`src/rtl/demux_chan_deserializer.sv`:
```
// Rebuilds four serial bit streams from a 1-to-4 demux into WIDTH-bit words, one holding slot per channel.
// A completed word can appear one cycle later; the output holds under back-pressure; a word landing on a full slot is dropped.
module demux_chan_deserializer #(
  parameter int WIDTH = 8
) (
  input  logic             clk,
  input  logic             rst_n,
  input  logic             bit_valid,
  input  logic [1:0]       sel,
  input  logic [3:0]       y,
  output logic             out_valid,
  input  logic             out_ready,
  output logic [1:0]       out_chan,
  output logic [WIDTH-1:0] out_data,
  output logic [3:0]       overflow,
  output logic             proto_err,
  input  logic             clear_flags
);

  localparam int CW = $clog2(WIDTH);
  localparam logic [CW-1:0] LAST = CW'(WIDTH - 1);

  logic [WIDTH-2:0] sreg      [4];
  logic [CW-1:0]    cnt       [4];
  logic [WIDTH-1:0] hold      [4];
  logic [3:0]       hold_full;
  logic [1:0]       ptr;

  logic             cap_bit;
  logic [WIDTH-1:0] cap_word;
  logic             cap_done;
  logic             bad_sel;
  logic             load_en;
  logic             grant_vld;
  logic [1:0]       grant_ch;
  logic [1:0]       idx;
  logic [3:0]       drain;
  logic [3:0]       hf_nxt;
  logic [3:0]       ovf_set;
  logic             hold_we;

  // Any active demux line counts as a 1; the channel always comes from sel.
  always_comb begin
    cap_bit  = |y;
    cap_word = {sreg[sel], cap_bit};
    cap_done = bit_valid && (cnt[sel] == LAST);
    bad_sel  = bit_valid && (y != 4'b0000) && (y != (4'b0001 << sel));
  end

  // Round-robin pick: lowest offset from ptr wins, so scan offsets high to low.
  always_comb begin
    grant_vld = 1'b0;
    grant_ch  = ptr;
    idx       = ptr;
    for (int i = 3; i >= 0; i--) begin
      idx = ptr + 2'(i);
      if (hold_full[idx]) begin
        grant_vld = 1'b1;
        grant_ch  = idx;
      end
    end
  end

  assign load_en = !out_valid || out_ready;

  // A slot drained on this edge may be refilled by a word completing on the same edge.
  always_comb begin
    drain   = (load_en && grant_vld) ? (4'b0001 << grant_ch) : 4'b0000;
    hf_nxt  = hold_full & ~drain;
    ovf_set = 4'b0000;
    hold_we = 1'b0;
    if (cap_done) begin
      if (!hold_full[sel] || drain[sel]) begin
        hf_nxt[sel] = 1'b1;
        hold_we     = 1'b1;
      end else begin
        ovf_set[sel] = 1'b1;
      end
    end
  end

  always_ff @(posedge clk or negedge rst_n) begin
    if (!rst_n) begin
      for (int k = 0; k < 4; k++) begin
        sreg[k] <= '0;
        cnt[k]  <= '0;
        hold[k] <= '0;
      end
      hold_full <= 4'b0000;
      ptr       <= 2'd0;
    end else begin
      if (bit_valid) begin
        sreg[sel] <= cap_word[WIDTH-2:0];
        cnt[sel]  <= cap_done ? '0 : cnt[sel] + CW'(1);
      end
      if (hold_we) begin
        hold[sel] <= cap_word;
      end
      hold_full <= hf_nxt;
      if (load_en && grant_vld) begin
        ptr <= grant_ch + 2'd1;
      end
    end
  end

  // Output register; data and channel stay frozen while the consumer stalls.
  always_ff @(posedge clk or negedge rst_n) begin
    if (!rst_n) begin
      out_valid <= 1'b0;
      out_chan  <= 2'd0;
      out_data  <= '0;
    end else if (load_en) begin
      if (grant_vld) begin
        out_valid <= 1'b1;
        out_chan  <= grant_ch;
        out_data  <= hold[grant_ch];
      end else begin
        out_valid <= 1'b0;
      end
    end
  end

  // Set events take priority over a simultaneous clear.
  always_ff @(posedge clk or negedge rst_n) begin
    if (!rst_n) begin
      overflow  <= 4'b0000;
      proto_err <= 1'b0;
    end else begin
      overflow  <= (clear_flags ? 4'b0000 : overflow) | ovf_set;
      proto_err <= (clear_flags ? 1'b0 : proto_err) | bad_sel;
    end
  end

endmodule

```
`config.mk`:
```
export PLATFORM = ihp-sg13g2
export DESIGN_NAME = demux_chan_deserializer
export DESIGN_NICKNAME = d
export VERILOG_FILES = /design/src/rtl/demux_chan_deserializer.sv
export SDC_FILE = /design/constraint.sdc
export NUM_CORES = 1
export LEC_CHECK = 0
export ABC_CLOCK_PERIOD_IN_PS = 2400
export CORE_UTILIZATION = 61
export CTS_CLUSTER_SIZE = 5
export DETAILED_ROUTE_END_ITERATION = 16
export DONT_BUFFER_PORTS = 1
export PLACE_DENSITY = 0.81
export RECOVER_POWER = 25
export SYNTH_ARGS = -nofsm -noshare
export SYNTH_HDL_FRONTEND = slang
export SYNTH_SLANG_ARGS = --single-unit
```
`constraint.sdc`:
```
create_clock -name clk -period 2.4 [get_ports clk]
set_clock_uncertainty 0.15 [all_clocks]
set_input_delay 0.36 -clock clk [delete_from_list [all_inputs] [get_ports clk]]
set_output_delay 0.36 -clock clk [all_outputs]
set_load 0.01 [all_outputs]
```
==> results.yml, run 1 <==
floorplan:
  pin_count: 27
  die_x_um: 147.6
  chipHeight_um: 147.6
  num_rows: 29
  dieArea_um2: 21790
  nWellTaps: 0
  initial_core_util: 0.6285
  coreArea_um2: 12310
timing:
  maxSlewViolCount: 0
  slew_headroom: 0.8384
  fmax_ghz: 0.4581
  hold_viol_final: 12
  fin_ws_ps: 217.1
  whs_ps: -16.76
  finalCritPeriodShare: 0.9095
  setup_violations: 0
  setup_tns_ps: 0
  worstMarginPinSlew_ps: 405.2
  rsz0062_at_grt: "no"
  fanout_violations: 1
  period_minus_slack_ps: 2183
power:
  powerDensity_nw_per_um2: 659.4
  finalPower_w: 0.005395
  p_leak_nw: 318.3
  vdd_ir_drop_max_uv: 12700
place:
  dp_slack_ps: 216.5
  dpl.hpwl_mm: 7.173
  place.gp.congestion: 0.5088
  port_buffers: 0
clock_network:
  clockRootBuffer: "buf_4"
  max-clock-path-buffers: 2
  insertion_delay_ps: 340
  numCtsBuffers: 17
  h-tree-depth: 4
  cts_sinks: 94
  cts_resized: 0
  post-cts-setup-buffer-count: 0
  hold_buffers: 3
  cts_tree: "done"
  clk_pin_slew_ps: 40
drt:
  dr.pass1.iters: 4
  wl_metal2_mm: 5.604
  drc: 0
  routedWlPerCell_um: 32.06
  ant_nets: 0
  dr.max_layer_used: "Metal4"
  routed_wl_mm: 10.80
  vias_per_cell: 7.347
  vias: 2476
  drtIter0Drc: 125
  dr_wl_metal4_um: 146
  metal3_length_mm: 5.052
setup_path:
  worst_ep_arrival_time_ps: 2250
  crit_type: "reg2reg"
  start_kind: "flop"
  crit_fanout: 8
  path_cells: "buf_1, or2_1, o21ai_1, a221oi_1, mux2_1, o21ai_1, nand2b_1, mux2_1"
  required_ps: 2470
  crit_slowest_cell: "nand2b_1"
  endpoint_kind: "flop"
  cpPeakStageDelay_ps: 460
grt:
  grt_pass1_wl_mm: 17.29
  grt_pass1_vias: 2621
  antenna_found_initial: 0
  grt_overflow: 0
  grt_max_degree: 74
  track_usage: 0.07121
synthesis:
  synth_area_leader_cell: "dfrbpq_1"
  ys_top_cells_by_area: "dfrbpq_1 60%, mux2_1 16%, mux4_1 9.4%"
  syn-num-nets: 326
  yosysSeqAreaShare: 0.5951
  syn_area_um2: 7738
  yosys.cell_types.count: 25
  syn_inst: 315
  synth-main-ff-cell: "dfrbpq_1"
  syn_area_per_cell_um2: 24.57
  synthTopCellsByCount: "94 x dfrbpq_1, 67 x mux2_1, 23 x o21ai_1"
  synth_most_common_cell: "dfrbpq_1"
  ys_warn_count: 1
  synth_top_cell_area_share: 0.5951
  ys_ff_latch: 94
hold_path:
  hold_class: "in2async"
final_layout:
  diodes: 0
  fill_cells: 521
  syn_to_final_growth_pct: 5.721
  regArea_um2: 4605
  nets: 348
  multi_input_area_um2: 2963
  drive_gt1_frac: 0.05341
run_status:
  violations: "hold timing, fanout limit"
  status: "finished with violations"
run:
  cap_viol_max_count: 0
report_power, final:
part	total [W]	internal (W)	switching (W)
registers	0.00319	0.00295	0.000238
clock network	0.000873	0.000505	0.000367
logic	0.00134	0.000823	0.000514
total	0.00539	0.00428	0.00112
per-stage QoR:
stage            util  std cells  area, um2
6_report       0.6645        337       8181
5_1_grt        0.6645        337       8181
4_1_cts        0.6614        333       8143
3_5_place_dp   0.6247        311       7691
3_3_place_gp   0.6247        311       7691
2_1_floorplan       -        315       7738
worst max-delay path, delay by kind of cell, from the launching register on:
family	cells	cell delay (ps)
buf+inv	1	130
simple gates	2	550
flops	1	210
compound gates	3	590
mux	2	430
per-layer routing:
layer   GRT usage  vias up
Metal5          0        -
Metal4          0        0
Metal3     0.1194       40
Metal2     0.1710     1163
Metal1          -     1273
layout by cell type, fill, tap and decap left out:
cell type      Yosys  routed
buf_1             11      17
or4_1              1       1
a21oi_1           12      12
o21ai_1           23      23
inv_1              4       6
nand4_1            1       1
nor4_1             4       4
a21o_1             1       1
mux2_1            67      67
dfrbpq_1          94      94
nor2_2             1       1
nor2b_1            8       8
and2_1             3       3
nand3_1            3       3
xnor2_1            4       4
buf_4              1       1
nand2b_1          14      14
buf_8              0      16
a221oi_1           1       1
nand2_1           18      18
a22oi_1            1       1
or2_1              4       4
nor2_1            13      13
dlygate4sd3_1      0       4
mux4_1            19      19
and4_1             1       1
flip-flops by register name (all words and copies together) (netlist names):
| register | count |
|---|---|
| cnt | 12 |
| hold | 32 |
| hold_full | 4 |
| out_chan | 2 |
| out_data | 8 |
| out_valid | 1 |
| overflow | 4 |
| proto_err | 1 |
| ptr | 2 |
| sreg | 28 |
worst paths after layout:
path	start	to	slack (ps)	cells after the start
max	hold_full[3]	hold[28]	220	8
min	rst_n	sreg[22]	-20	0
max reg2reg	hold_full[3]	hold[28]	220	8
min reg2reg	cnt[8]	cnt[8]	130	2
max in group asynchronous	rst_n	hold[24]	1300	3
min in group clk	out_ready	out_valid	20	2
cell type report:
class,count,share of cell area
sequential,94,0.5629
multi-input combinational,199,0.3622
clock buffer,17,0.04790
timing repair buffer,21,0.02307
inverter,4,0.002661
clock inverter,2,0.001331
cells by family (layout without fill, tap and decap cells):
logic type      after synthesis  after routing  share of synthesized area
xor+xnor                      4              4                   0.007503
flops                        94             94                     0.5951
simple gates                 71             71                    0.07878
buf+inv                      22             44                    0.02204
mux                          86             86                     0.2506
compound gates               38             38                    0.04595
Note: power is estimated with default switching activity, not from simulation.
==> inputs of run 2 (changes only) <==
--- a/config.mk
+++ b/config.mk
@@ -11,7 +11,7 @@
 export DETAILED_ROUTE_END_ITERATION = 16
 export DONT_BUFFER_PORTS = 1
 export PLACE_DENSITY = 0.81
-export RECOVER_POWER = 25
+export RECOVER_POWER = 100
 export SYNTH_ARGS = -nofsm -noshare
 export SYNTH_HDL_FRONTEND = slang
 export SYNTH_SLANG_ARGS = --single-unit
==> run 2 against run 1 <==
Effect of this change:
- the run still ends with hold timing, fanout limit unresolved
- sequential power hardly changed
- sequential share of layout area about the same
- critical path depth is the same
- via count increased by 0.16%
- first-iteration DRC count unchanged
- die area unchanged
==> results.yml, run 2 (synthesis results as in run 1) <==
setup_path:
  crit_type: "reg2reg"
  required_ps: 2470
  crit_fanout: 8
  start_kind: "flop"
  endpoint_kind: "flop"
  cpPeakStageDelay_ps: 460
  crit_slowest_cell: "nand2b_1"
  path_cells: "buf_1, or2_1, o21ai_1, a221oi_1, mux2_1, o21ai_1, nand2b_1, mux2_1"
  worst_ep_arrival_time_ps: 2270
grt:
  track_usage: 0.07121
  grt_pass1_wl_mm: 17.29
  grt_max_degree: 74
  grt_overflow: 0
  antenna_found_initial: 0
  grt_pass1_vias: 2621
final_layout:
  diodes: 0
  top_register: "hold"
  drive_gt1_frac: 0.05045
  fin_util: 0.6642
  layout_common_cells: "94 x dfrbpq_1, 67 x mux2_1, 23 x o21ai_1, 19 x mux4_1, 18 x nand2_1"
  largest_reg_flops: 32
  reg_top3: "hold x32, sreg x28, cnt x12"
  fill_cells: 522
  regArea_um2: 4605
  nets: 348
  multi_input_area_um2: 2959
  layout_commonest_cell: "dfrbpq_1"
  syn_to_final_growth_pct: 5.674
  finalNonFillerCells: 337
timing:
  whs_ps: -16.81
  rsz0062_at_grt: "no"
  period_minus_slack_ps: 2200
  hold_viol_final: 12
  fanout_violations: 1
  slew_headroom: 0.8351
  worstMarginPinSlew_ps: 413.4
  maxSlewViolCount: 0
  setup_violations: 0
  fmax_ghz: 0.4545
  finalCritPeriodShare: 0.9168
  setup_tns_ps: 0
clock_network:
  clk_pin_slew_ps: 40
  cts_resized: 0
  clockRootBuffer: "buf_4"
  max-clock-path-buffers: 2
  cts_tree: "done"
  h-tree-depth: 4
  insertion_delay_ps: 340
  numCtsBuffers: 17
  cts_sinks: 94
hold_path:
  hold_class: "in2async"
power:
  vdd_ir_drop_max_uv: 12710
  powerDensity_nw_per_um2: 659.5
  p_leak_nw: 318.2
floorplan:
  num_rows: 29
  initial_core_util: 0.6285
  dieArea_um2: 21790
  die_x_um: 147.6
  nWellTaps: 0
  chipHeight_um: 147.6
  pin_count: 27
  coreArea_um2: 12310
place:
  port_buffers: 0
  dpl.hpwl_mm: 7.173
  place.gp.congestion: 0.5088
  place_inst: 311
run:
  cap_viol_max_count: 0
drt:
  ant_nets: 0
  drc: 0
  routed_wl_mm: 10.82
  vias_per_cell: 7.359
  routedWlPerCell_um: 32.10
  drtIter0Drc: 125
  dr.pass1.iters: 4
  vias: 2480
run_status:
  status: "finished with violations"
  violations: "hold timing, fanout limit"
## run 2: where the power goes
group	switching, W	internal, W
logic	0.000513	0.000822
clock network	0.000368	0.000505
registers	0.000238	0.00295
total	0.00112	0.00427
## run 2: cell type report
cell class | instances | share of cell area
Sequential cell | 94 | 0.5631
Multi-Input combinational cell | 199 | 0.3619
Clock buffer | 17 | 0.04793
Timing Repair Buffer | 21 | 0.02308
Inverter | 4 | 0.002663
Clock inverter | 2 | 0.001331
## run 2: path summary, 6_finish.rpt
path | from | end | slack, ps | depth (start not counted)
hold reg to reg | cnt[8] | cnt[8] | 130 | 2
setup / recovery | hold_full[3] | hold[24] | 200 | 8
max in group asynchronous | rst_n | hold[24] | 1300 | 3
hold / removal | rst_n | sreg[22] | -20 | 0
min in group clk | out_ready | out_valid | 10 | 2
setup reg to reg | hold_full[3] | hold[24] | 200 | 8
## run 2: worst max-delay path: cells and delay by family (launching register included)
kind	cells	cell delay, ps
flip-flops	1	210
AO/OA/AOI/OAI	3	600
AND/OR/NAND/NOR	2	550
multiplexers	2	430
buffers and inverters	1	130
## run 2: layer usage
layer	GRT usage	wire length [um]	vias up
Metal5	0	0	-
Metal2	0.1710	5600	1168
Metal3	0.1194	5054	40
Metal1	-	-	1272
Metal4	0	162	0
## run 2: metrics by stage
step / hold WS [ps] / power [W] / worst slack, ps / area (um2)
4_1_cts: 1.477 / 0.005424 / 197.9 / 8143
2_1_floorplan: 112.2 / 0.004286 / 723.8 / 7738
3_5_place_dp: 125.4 / 0.004537 / 216.5 / 7691
6_report: -16.81 / 0.005393 / 199.7 / 8178
5_1_grt: -5.629 / 0.005638 / 29.59 / 8178
3_3_place_gp: 121.9 / 0.004487 / 298.1 / 7691
## run 2: timing repair
action,in CTS,in global routing
hold buffers,3,1
hold endpoints to repair,8,5
setup buffers,0,0
==> inputs of run 3 (changes only) <==
--- a/config.mk
+++ b/config.mk
@@ -10,7 +10,7 @@
 export CTS_CLUSTER_SIZE = 5
 export DETAILED_ROUTE_END_ITERATION = 16
 export DONT_BUFFER_PORTS = 1
-export PLACE_DENSITY = 0.81
+export PLACE_DENSITY = 0.86
 export RECOVER_POWER = 100
 export SYNTH_ARGS = -nofsm -noshare
 export SYNTH_HDL_FRONTEND = slang
==> run 3 against run 2 <==
Effect of this change:
- the flow still finishes with violations (hold timing, fanout limit)
- maximum frequency grew 1.0%
- register-to-register slack gained 20 ps
- critical endpoint is now hold[10]
- cell count grew 1.2%
- critical path type unchanged
- combinational power grew 3%
- routed wire length grew 6.2%
- critical path depth is the same
- sequential cell count is the same
- count of clock-buffer cells in the layout is the same
==> results.yml, run 3 (synthesis results as in run 1) <==
run_status:
  status: "finished with violations"
  violations: "hold timing, fanout limit"
setup_path:
  start_kind: "flop"
  endpoint_kind: "flop"
  worstReg2RegStart: "hold_full[3]"
  ff2ff_path_depth: 8
  reg2reg_to: "hold[10]"
  crit_family: "simple AND/OR/NAND/NOR gates"
  crit_slowest_cell: "nand2b_1"
  crit_fanout: 8
  path_cells: "buf_1, and2_1, o21ai_1, and4_1, xnor2_1, o21ai_1, nand2b_1, mux2_1"
  crit_type: "reg2reg"
  crit_top_cell: "o21ai_1"
  required_ps: 2470
  worst_ep_arrival_time_ps: 2250
  r2r_slack_ps: 220
  cpPeakStageDelay_ps: 470
  crit_buf_inv: 1
grt:
  grt_max_degree: 93
  track_usage: 0.07249
  grt_pass1_wl_mm: 17.65
  grt_pass1_vias: 2694
  antenna_found_initial: 0
  grt_overflow: 0
final_layout:
  syn_to_final_growth_pct: 7.034
  reg_top3: "hold x32, sreg x28, cnt x12"
  fin_util: 0.6727
  largest_reg_flops: 32
  drive_gt1_frac: 0.05279
  layout_commonest_cell: "dfrbpq_1"
  diodes: 0
  top_register: "hold"
  layout_common_cells: "94 x dfrbpq_1, 67 x mux2_1, 23 x o21ai_1, 19 x mux4_1, 18 x nand2_1"
  nets: 352
  finish.instance_area_um2: 8283
run:
  cap_viol_max_count: 0
floorplan:
  nWellTaps: 0
  initial_core_util: 0.6285
  pin_count: 27
  chipHeight_um: 147.6
  num_rows: 29
  dieArea_um2: 21790
  coreArea_um2: 12310
  die_x_um: 147.6
clock_network:
  max-clock-path-buffers: 2
  numCtsBuffers: 17
  clk_pin_slew_ps: 30
  clockRootBuffer: "buf_4"
  insertion_delay_ps: 340
  h-tree-depth: 4
  cts_tree: "done"
  cts_sinks: 94
  post-cts-setup-buffer-count: 0
place:
  place_area_um2: 7684
  port_buffers: 0
  dpl.hpwl_mm: 7.361
  place.gp.congestion: 0.5075
drt:
  drtIter0Drc: 186
  vias: 2533
  dr_wl_metal4_um: 202
  vias_per_cell: 7.428
  wl_metal2_mm: 6.002
  dr.pass1.iters: 4
  ant_nets: 0
  routedWlPerCell_um: 33.68
  metal3_length_mm: 5.280
  routed_wl_mm: 11.48
  drc: 0
timing:
  hold_viol_final: 38
  maxSlewViolCount: 0
  whs_ps: -18.78
  setup_tns_ps: 0
  period_minus_slack_ps: 2179
  slew_headroom: 0.7234
  fanout_violations: 3
  worstMarginPinSlew_ps: 693.6
  rsz0062_at_grt: "no"
  finalCritPeriodShare: 0.9078
  setup_violations: 0
  fmax_ghz: 0.4590
power:
  vdd_ir_drop_max_uv: 9562
  finalPower_w: 0.005438
  powerDensity_nw_per_um2: 656.5
  p_leak_nw: 319.1
hold_path:
  hold_class: "in2async"
==> run 3: timing repair <==
action / 4_1_cts / 5_1_grt
resized for setup: 0 / 1
endpoints found under the hold margin: 4 / 27
hold buffers: 2 / 10
setup endpoints to repair: 0 / 8
==> run 3: how the worst max path moves through the flow <==
stage / from / to / slack (ps) / depth (start not counted)
floorplan: hold_full[3] / hold[1] / 720 / 9
global placement: hold_full[3] / hold[6] / 300 / 8
detailed placement: hold_full[3] / hold[6] / 210 / 8
CTS: hold_full[3] / hold[6] / 200 / 8
global route: hold_full[3] / hold[25] / 30 / 8
finish: hold_full[3] / hold[10] / 220 / 8
==> run 3: per-layer routing <==
metal,up-vias,part of all wire,global-route usage
Metal1,1284,-,-
Metal2,1211,0.52,0.1844
Metal3,38,0.46,0.1136
Metal4,0,0.018,0.0002114
Metal5,-,0,0
==> run 3: cell type report <==
class,instances,area [um2]
clock buffer,17,391.9
clock inverter,2,10.89
fill,489,4030
inverter,4,21.77
multi-input combinational,199,2963
sequential,94,4605
timing repair buffer,25,290.3
==> run 3: stage by stage <==
step,cells,setup WS [ps]
6_report,341,221.3
5_1_grt,341,29.85
4_1_cts,331,195.4
3_5_place_dp,310,213.5
3_3_place_gp,310,301.7
2_1_floorplan,315,723.8
==> run 3: report_power, final <==
part           internal [W]  switching [W]  total (W)
logic              0.000831       0.000544    0.00137
registers           0.00295       0.000240    0.00319
clock network      0.000506       0.000369   0.000875
total               0.00428        0.00115    0.00544
